**config.mk**
```make
export PLATFORM = ihp-sg13g2
export DESIGN_NAME = bpm_mux_integrator
export DESIGN_NICKNAME = d
export VERILOG_FILES = /design/src/rtl/bpm_mux_integrator.sv
export SDC_FILE = /design/constraint.sdc
export NUM_CORES = 1
export LEC_CHECK = 0
export ABC_CLOCK_PERIOD_IN_PS = 17060
export BUFFER_PORTS_ARGS = -buffer_cell sg13g2_buf_2
export CAP_MARGIN = 20
export CORE_ASPECT_RATIO = 0.8
export CORE_MARGIN = 25
export CORE_UTILIZATION = 50
export CTS_CLUSTER_DIAMETER = 200
export DETAILED_ROUTE_END_ITERATION = 7
export PLACE_DENSITY = 0.72
export SKIP_LAST_GASP = 1
export SYNTH_ARGS = -nofsm -noshare
export SYNTH_HDL_FRONTEND = slang
export SYNTH_SLANG_ARGS = --single-unit
```
**constraint.sdc**
```tcl
create_clock -name clk -period 17.06 [get_ports clk]
set_input_delay 4.265 -clock clk [delete_from_list [all_inputs] [get_ports clk]]
set_output_delay 4.265 -clock clk [all_outputs]
set_load 0.01 [all_outputs]
```
**src/rtl/bpm_mux_integrator.sv**
```systemverilog
// rtl/bpm_mux_integrator.sv - N-BPM channel mux with gated, windowed I/Q integrator
// Define BPM_INT_SAT_EN to clamp accumulators on overflow instead of wrapping.
module bpm_mux_integrator #(
    parameter int NBPM = 2,
    parameter int DW   = 13,
    parameter int ACCW = 17,
    parameter int CNTW = 8
) (
    input  logic                   clk,
    input  logic                   rst,
    input  logic                   bunch_strb,
    input  logic                   store_strb,
    input  logic                   dac_cond,
    input  logic [NBPM-1:0]        sel,
    input  logic [(NBPM+1)*DW-1:0] ch_i,
    input  logic [(NBPM+1)*DW-1:0] ch_q,
    output logic [NBPM*ACCW-1:0]   acc_i,
    output logic [NBPM*ACCW-1:0]   acc_q,
    output logic [NBPM*ACCW-1:0]   res_i,
    output logic [NBPM*ACCW-1:0]   res_q,
    output logic [CNTW-1:0]        res_cnt,
    output logic [NBPM-1:0]        res_ovf,
    output logic                   res_valid
);

    typedef enum logic {IDLE = 1'b0, INTEG = 1'b1} state_t;

    state_t                 state;
    logic [NBPM-1:0]        sel_q;
    logic [NBPM-1:0]        sel_eff;
    logic [NBPM-1:0]        ovf;
    logic [NBPM-1:0]        ovf_hit;
    logic [NBPM*ACCW-1:0]   accr_i;
    logic [NBPM*ACCW-1:0]   accr_q;
    logic [NBPM*ACCW-1:0]   nxt_i;
    logic [NBPM*ACCW-1:0]   nxt_q;
    logic [CNTW-1:0]        cnt;
    logic                   clr;

    assign clr     = ~bunch_strb & (dac_cond | ~store_strb);
    // The first sample of a window uses the live select; later samples use the latched copy.
    assign sel_eff = (state == IDLE) ? sel : sel_q;

    genvar k;
    generate
        for (k = 0; k < NBPM; k++) begin : g_bpm
            logic [DW-1:0]          smp_i, smp_q;
            logic signed [ACCW-1:0] ext_i, ext_q, a_i, a_q, s_i, s_q;
            logic                   ov_i, ov_q;

            assign smp_i = sel_eff[k] ? ch_i[(k+1)*DW +: DW] : ch_i[k*DW +: DW];
            assign smp_q = sel_eff[k] ? ch_q[(k+1)*DW +: DW] : ch_q[k*DW +: DW];
            assign ext_i = {{(ACCW-DW){smp_i[DW-1]}}, smp_i};
            assign ext_q = {{(ACCW-DW){smp_q[DW-1]}}, smp_q};
            assign a_i   = accr_i[k*ACCW +: ACCW];
            assign a_q   = accr_q[k*ACCW +: ACCW];
            assign s_i   = a_i + ext_i;
            assign s_q   = a_q + ext_q;
            assign ov_i  = (a_i[ACCW-1] == ext_i[ACCW-1]) && (s_i[ACCW-1] != a_i[ACCW-1]);
            assign ov_q  = (a_q[ACCW-1] == ext_q[ACCW-1]) && (s_q[ACCW-1] != a_q[ACCW-1]);
            assign ovf_hit[k] = ov_i | ov_q;
`ifdef BPM_INT_SAT_EN
            localparam logic [ACCW-1:0] MAXV = {1'b0, {(ACCW-1){1'b1}}};
            localparam logic [ACCW-1:0] MINV = {1'b1, {(ACCW-1){1'b0}}};
            // On overflow the operands share a sign, so the accumulator sign picks the rail.
            assign nxt_i[k*ACCW +: ACCW] = ov_i ? (a_i[ACCW-1] ? MINV : MAXV) : s_i;
            assign nxt_q[k*ACCW +: ACCW] = ov_q ? (a_q[ACCW-1] ? MINV : MAXV) : s_q;
`else
            assign nxt_i[k*ACCW +: ACCW] = s_i;
            assign nxt_q[k*ACCW +: ACCW] = s_q;
`endif
        end
    endgenerate

    always_ff @(posedge clk or posedge rst) begin
        if (rst) begin
            state     <= IDLE;
            sel_q     <= '0;
            accr_i    <= '0;
            accr_q    <= '0;
            cnt       <= '0;
            ovf       <= '0;
            acc_i     <= '0;
            acc_q     <= '0;
            res_i     <= '0;
            res_q     <= '0;
            res_cnt   <= '0;
            res_ovf   <= '0;
            res_valid <= 1'b0;
        end else begin
            acc_i     <= accr_i;
            acc_q     <= accr_q;
            res_valid <= 1'b0;
            case (state)
                IDLE: begin
                    if (bunch_strb) begin
                        accr_i <= nxt_i;
                        accr_q <= nxt_q;
                        ovf    <= ovf_hit;
                        sel_q  <= sel;
                        cnt    <= CNTW'(1);
                        state  <= INTEG;
                    end
                end
                INTEG: begin
                    if (bunch_strb) begin
                        accr_i <= nxt_i;
                        accr_q <= nxt_q;
                        ovf    <= ovf | ovf_hit;
                        if (cnt != '1)
                            cnt <= cnt + CNTW'(1);
                    end else if (clr) begin
                        // Abort clears like a publish but leaves the held results untouched.
                        if (!dac_cond) begin
                            res_i     <= accr_i;
                            res_q     <= accr_q;
                            res_cnt   <= cnt;
                            res_ovf   <= ovf;
                            res_valid <= 1'b1;
                        end
                        accr_i <= '0;
                        accr_q <= '0;
                        cnt    <= '0;
                        ovf    <= '0;
                        state  <= IDLE;
                    end
                end
                default: state <= IDLE;
            endcase
        end
    end

endmodule

```
==> run_results.csv, run 1 <==
group,metric,value,unit
floorplanning,coreArea,43200,sq um
job,cap_violations,0,
setup_path,crit_top_cell,"mux2_1",
timing,post-route-min-period,6.78,ns
finish,fin_nets,1619,
floorplanning,floorplan.rows,49,
timing,rsz0062_at_grt,"no",
setup_path,crit_fanout,8,
detailed_routing,antenna_left,0,
power,vdd_drop_max,1.51,mV
detailed_routing,drt-initial-drc-count,485,
clock_network,cts_resized,0,
finish,areaGrowthSynthToFinish,16.9,%
setup_path,crit_arrival,6.96,ns
power,p_leak,1270,nW
clock_network,cts_setup_buffers,0,
placed_design,gp_congestion,0.594,
setup_path,critPathKind,"in -> reg",
clock_network,cts_hold_buf,0,
timing,slew_headroom,0.795,
grt,grt_max_degree,9,
grt,antenna_found_initial,0,
floorplanning,die_area,67200,sq um
clock_network,clk_latency,0.29,ns
setup_path,required,17.23,ns
finish,fillers,2282,
finish,final_cell_mix,"buf_2, dfrbpq_1, mux2_1",
detailed_routing,drc,0,
setup_path,crit_chain,"buf_2, mux2_1, buf_1, buf_1, mux2_1, a22oi_1, nand2b_1, nor4_1, or4_1, o21ai_1, and3_1, o21ai_1, mux2_1, a21o_1, a21o_1",
clock_network,cts.htree.levels,3,
floorplanning,fp.dieW,284,um
placed_design,placed_area,23900,sq um
timing,skew,0.00872,ns
detailed_routing,drtPass1Iterations,4,
setup_path,start_kind,"primary input",
setup_path,worst_setup_path_end_kind,"flop",
floorplanning,nWellTaps,0,
logic_synthesis,synth_nets,1343,
logic_synthesis,synth_seq_cells,228,
clock_network,clkTransAtPathRegs,0.02,ns
floorplanning,chipHeight,237,um
finish,insertedDiodeCount,0,
logic_synthesis,netlist_area,21900,sq um
placed_design,port_buffers,231,
finish,drive_above_1_share,0.182,
timing,setup_viol,0,
grt,grt_pass1_vias,10186,
grt,grt_pass1_wl,74.6,mm
detailed_routing,wl_per_cell,32.5,um
setup_path,endpoint,"accr_q[13]$_DFFE_PP0P_",
logic_synthesis,ys.warnings.count,1,
setup_path,slowest_stage,"o21ai_1",
clock_network,cts.sinks,228,
clock_network,cts_buffer_depth,3,
logic_synthesis,synth_cells,1258,
timing,finalCritPeriodShare,0.397,
clock_network,cts_tree,"done",
logic_synthesis,synth.top_cell.area_share,0.511,
setup_path,rrSetupSlack,13.84,ns
setup_path,r2r_cells,15,
timing,drv_fanout,0,
clock_network,cts_buffers,38,
finish,layout_commonest_cell,"buf_2",
timing,final.setup.tns,0,ns
detailed_routing,wirelength,50.0,mm
timing,worst_slew_pin_slew,0.513,ns
grt,grtUsageTotal,0.0953,
floorplanning,pin_count,232,
placed_design,dpl.hpwl,39.6,mm
setup_path,rr_endpoint,"accr_q[13]$_DFFE_PP0P_",
power,powerDensity,82.7,nW/um^2
detailed_routing,vias,10031,
setup_path,cp-startpoint,"sel[0]",
setup_path,r2r_start,"state$_DFF_PP0_",
logic_synthesis,syn_avg_cell_area,17.4,sq um
timing,clock.fmax,0.147,GHz
detailed_routing,post_drt_via_cell_ratio,6.53,
outcome,run_status,"finished, final reports clean",
floorplanning,initial_core_util,0.506,
timing,slew_viol_final,0,
timing,hold_viol,0,
logic_synthesis,synth_cell_type_count,34,
logic_synthesis,yosys-top-cells-area,"dfrbpq_1, mux2_1, a21o_1, o21ai_1, nand2_1",
logic_synthesis,synth.largest_area_cell,"dfrbpq_1",
logic_synthesis,yosysSeqAreaShare,0.511,
logic_synthesis,synthFlopType,"dfrbpq_1",
worst_hold_path,hold_path_class,"reg -> reg",
setup_path,max_stage_delay,0.41,ns
finish,fin_area,25500,sq um
clock_network,root_buffer,"buf_8",
grt,overflow,0,
[final cells by class]
| class | instances | area (sq um) | area share |
|---|---|---|---|
| repair buffers | 338 | 2870 | 0.112 |
| multi-input cells | 877 | 9540 | 0.374 |
| clock inverters | 1 | 10.9 | 0.000426 |
| clock buffers | 41 | 1660 | 0.0652 |
| inverters | 51 | 278 | 0.0109 |
| flip-flops and latches | 228 | 11200 | 0.437 |
[power by group]
part	internal, mW	switching, mW
registers	1.01	0.104
logic	0.248	0.279
clock network	0.311	0.161
[metal layers]
metal / global-route usage / vias to the layer above / wire length [um]
Metal1: - / 5114 / -
Metal2: 0.232 / 4680 / 25800
Metal3: 0.156 / 231 / 22700
Metal4: 0.00214 / 6 / 1430
Metal5: 0 / - / 25
[kinds of logic after synthesis]
family / Yosys count / share of synthesized area
simple gates: 434 / 0.174
compound gates: 290 / 0.143
flops: 228 / 0.511
buf+inv: 153 / 0.0522
mux: 110 / 0.0915
xor+xnor: 43 / 0.0286
[stage by stage]
stage	utilization	hold WS, ns	power (mW)	setup slack, ns	cells
2_1_floorplan	-	0.191	1.45	8.73	1258
3_3_place_gp	0.552	0.212	1.63	10.20	1494
3_5_place_dp	0.552	0.208	1.65	9.99	1494
4_1_cts	0.591	0.216	2.12	10.31	1536
5_1_grt	0.591	0.228	2.21	10.09	1536
6_report	0.591	0.214	2.11	10.28	1536
[cell usage after synthesis, types with 9 or more instances]
| master | instances |
|---|---|
| a21o_1 | 89 |
| a21oi_1 | 59 |
| a221oi_1 | 21 |
| a22oi_1 | 17 |
| and2_1 | 28 |
| buf_1 | 82 |
| buf_2 | 13 |
| dfrbpq_1 | 228 |
| inv_1 | 51 |
| mux2_1 | 108 |
| nand2_1 | 100 |
| nand2b_1 | 29 |
| nand3_1 | 41 |
| nand4_1 | 16 |
| nor2_1 | 84 |
| nor2b_1 | 11 |
| nor3_1 | 67 |
| nor4_1 | 9 |
| o21ai_1 | 101 |
| or2_1 | 14 |
| or3_1 | 10 |
| xnor2_1 | 28 |
| xor2_1 | 15 |
[critical path, delay by kind of cell]
kind / cells / cell delay [ns]
AOI/OAI and AO/OA: 5 / 0.89
muxes: 3 / 0.73
buffers and inverters: 3 / 0.57
and+or+nand+nor: 4 / 0.51
[worst min path at each step]
stage	from	end	slack, ns	depth (start not counted)
final	accr_i[1]$_DFFE_PP0P_	acc_i[1]$_DFF_PP0_	0.21	0
after global routing	accr_i[1]$_DFFE_PP0P_	acc_i[1]$_DFF_PP0_	0.23	0
after CTS	accr_i[1]$_DFFE_PP0P_	acc_i[1]$_DFF_PP0_	0.22	0
after detailed placement	accr_i[1]$_DFFE_PP0P_	acc_i[1]$_DFF_PP0_	0.21	0
after global placement	accr_i[1]$_DFFE_PP0P_	acc_i[1]$_DFF_PP0_	0.21	0
after floorplan	accr_i[10]$_DFFE_PP0P_	acc_i[10]$_DFF_PP0_	0.19	0
[sequential cells by signal (all words and copies together) (netlist names)]
signal,count
res_ovf,2
res_valid,1
res_q,34
ovf,2
state,1
res_i,34
sel_q,2
acc_q,34
accr_q,34
cnt,8
res_cnt,8
acc_i,34
accr_i,34
No activity file was read; power rests on OpenSTA's default activity.
==> inputs of run 2 (changes only) <==
--- a/config.mk
+++ b/config.mk
@@ -5,7 +5,7 @@
 export SDC_FILE = /design/constraint.sdc
 export NUM_CORES = 1
 export LEC_CHECK = 0
-export ABC_CLOCK_PERIOD_IN_PS = 17060
+export ABC_CLOCK_PERIOD_IN_PS = 6600
 export BUFFER_PORTS_ARGS = -buffer_cell sg13g2_buf_2
 export CAP_MARGIN = 20
 export CORE_ASPECT_RATIO = 0.8
==> constraint.sdc (replaced) <==
create_clock -name clk -period 6.6 [get_ports clk]
set_input_delay 1.65 -clock clk [delete_from_list [all_inputs] [get_ports clk]]
set_output_delay 1.65 -clock clk [all_outputs]
set_load 0.01 [all_outputs]
==> run_results.csv, run 2 (same netlist as run 1, synthesis figures left out) <==
group,metric,value,unit
outcome,run_status,"finished, final reports clean",
finish,final_cell_mix,"buf_2, dfrbpq_1, mux2_1, buf_1, o21ai_1",
setup_path,slowest_stage,"o21ai_1",
setup_path,rr_endpoint,"accr_q[32]$_DFFE_PP0P_",
placed_design,port_buffers,231,
clock_network,cts.htree.levels,3,
timing,rsz0062_at_grt,"no",
floorplanning,floorplan.rows,49,
grt,grt_pass1_wl,74.7,mm
timing,skew,0.00802,ns
timing,finalCritPeriodShare,0.619,
timing,setup_viol,0,
setup_path,start_kind,"primary input",
clock_network,cts.sinks,228,
clock_network,cts_buffer_depth,3,
setup_path,critPathKind,"in -> reg",
setup_path,crit_arrival,4.26,ns
grt,grtUsageTotal,0.0952,
worst_hold_path,hold_path_class,"reg -> reg",
worst_hold_path,min_to,"acc_i[1]$_DFF_PP0_",
floorplanning,pin_count,232,
timing,drv_fanout,0,
timing,hold_ws,0.217,ns
setup_path,crit_chain,"buf_2, mux2_1, buf_1, buf_1, mux2_1, a22oi_1, nand2_1, nor4_1, or4_1, o21ai_1, and3_1, o21ai_1, mux2_1, a21o_1, a21o_1",
detailed_routing,post_drt_via_cell_ratio,6.51,
finish,fin_area,25500,sq um
placed_design,dpl.hpwl,40.0,mm
timing,hold_viol,0,
detailed_routing,antenna_left,0,
power,powerDensity,214,nW/um^2
setup_path,r2r_cells,15,
setup_path,crit_top_cell,"mux2_1",
clock_network,cts_tree,"done",
finish,areaGrowthSynthToFinish,16.9,%
setup_path,cp_num_buf_inv,3,
grt,overflow,0,
power,vdd_drop_max,5.28,mV
grt,antenna_found_initial,0,
floorplanning,fp.dieW,284,um
finish,insertedDiodeCount,0,
floorplanning,die_area,67200,sq um
grt,grt_max_degree,9,
floorplanning,coreArea,43200,sq um
timing,final.setup.tns,0,ns
clock_network,cts_resized,0,
setup_path,crit_family,"compound AO/OA/AOI/OAI gates",
detailed_routing,drt-initial-drc-count,567,
setup_path,crit_fanout,8,
detailed_routing,wl_per_cell,32.4,um
placed_design,gp_congestion,0.599,
timing,clock.fmax,0.245,GHz
timing,post-route-min-period,4.08,ns
clock_network,clk_latency,0.29,ns
floorplanning,initial_core_util,0.506,
finish,drive_above_1_share,0.182,
power,p_leak,1270,nW
setup_path,required,6.77,ns
floorplanning,nWellTaps,0,
finish,layout_commonest_cell,"buf_2",
power,power,5.46,mW
clock_network,clkTransAtPathRegs,0.03,ns
clock_network,cts_hold_buf,0,
clock_network,cts_setup_buffers,0,
setup_path,max_stage_delay,0.40,ns
worst_hold_path,holdPathStages,0,
setup_path,rrSetupSlack,3.46,ns
timing,slew_viol_final,0,
grt,grt_pass1_vias,10164,
timing,slew_headroom,0.801,
setup_path,worst_setup_path_end_kind,"flop",
finish,fin_nets,1620,
setup_path,r2r_start,"state$_DFF_PP0_",
worst_hold_path,hp-start,"accr_i[1]$_DFFE_PP0P_",
clock_network,root_buffer,"buf_8",
job,cap_violations,0,
detailed_routing,wirelength,49.8,mm
clock_network,cts_buffers,38,
timing,worst_slew_pin_slew,0.500,ns
detailed_routing,vias,9999,
placed_design,placed_area,23900,sq um
floorplanning,chipHeight,237,um
detailed_routing,drtPass1Iterations,5,
detailed_routing,drc,0,
run 2: changes by cell type in the layout (fill, tap and decap cells not counted):
cell,previous run,this run
buf_1,107,108
run 2: power breakdown:
part | switching [mW] | internal, mW
logic | 0.723 | 0.642
clock network | 0.413 | 0.804
registers | 0.271 | 2.61
run 2: worst max-delay path by stage:
stage                start                endpoint  slack [ns]  cells after the start
floorplan              rst      acc_i[0]$_DFF_PP0_        0.88                      1
global placement    sel[0]  accr_q[14]$_DFFE_PP0P_        2.38                     15
detailed placement  sel[0]  accr_q[15]$_DFFE_PP0P_        2.23                     15
CTS                 sel[0]  accr_q[14]$_DFFE_PP0P_        2.56                     15
global route        sel[1]  accr_q[32]$_DFFE_PP0P_        2.26                     15
finish              sel[0]  accr_q[14]$_DFFE_PP0P_        2.52                     15
run 2: area by class of cell:
class / count / area, sq um
Multi-Input combinational cell: 877 / 9540
Clock inverter: 1 / 10.9
Inverter: 51 / 278
Timing Repair Buffer: 339 / 2880
Clock buffer: 41 / 1660
Sequential cell: 228 / 11200
Fill cell: 2265 / 17700
run 2: worst reg2reg max path, stage by stage (launching register included):
cell and delay [ns]:
dfrbpq_1 0.26, buf_1 0.19, mux2_2 0.22, buf_1 0.22, buf_1 0.22, mux2_1 0.24
nor2_1 0.07, a221oi_1 0.13, o21ai_1 0.24, o21ai_1 0.19, nand3_1 0.09, and4_1 0.19
nand3_1 0.27, a221oi_1 0.25, a21o_1 0.16, mux2_1 0.09
run 2: per-layer routing:
layer,track usage,part of all wire,wire [um]
Metal3,0.153,0.45,22300
Metal5,0,0.00024,12
Metal2,0.236,0.52,26100
Metal4,0.00149,0.029,1430
run 2: per-stage QoR:
step | utilization | instances | setup slack, ns
global route | 0.591 | 1537 | 2.26
detailed placement | 0.552 | 1495 | 2.23
finish | 0.591 | 1537 | 2.52
global placement | 0.552 | 1495 | 2.38
CTS | 0.591 | 1537 | 2.56
floorplan | - | 1258 | 0.884
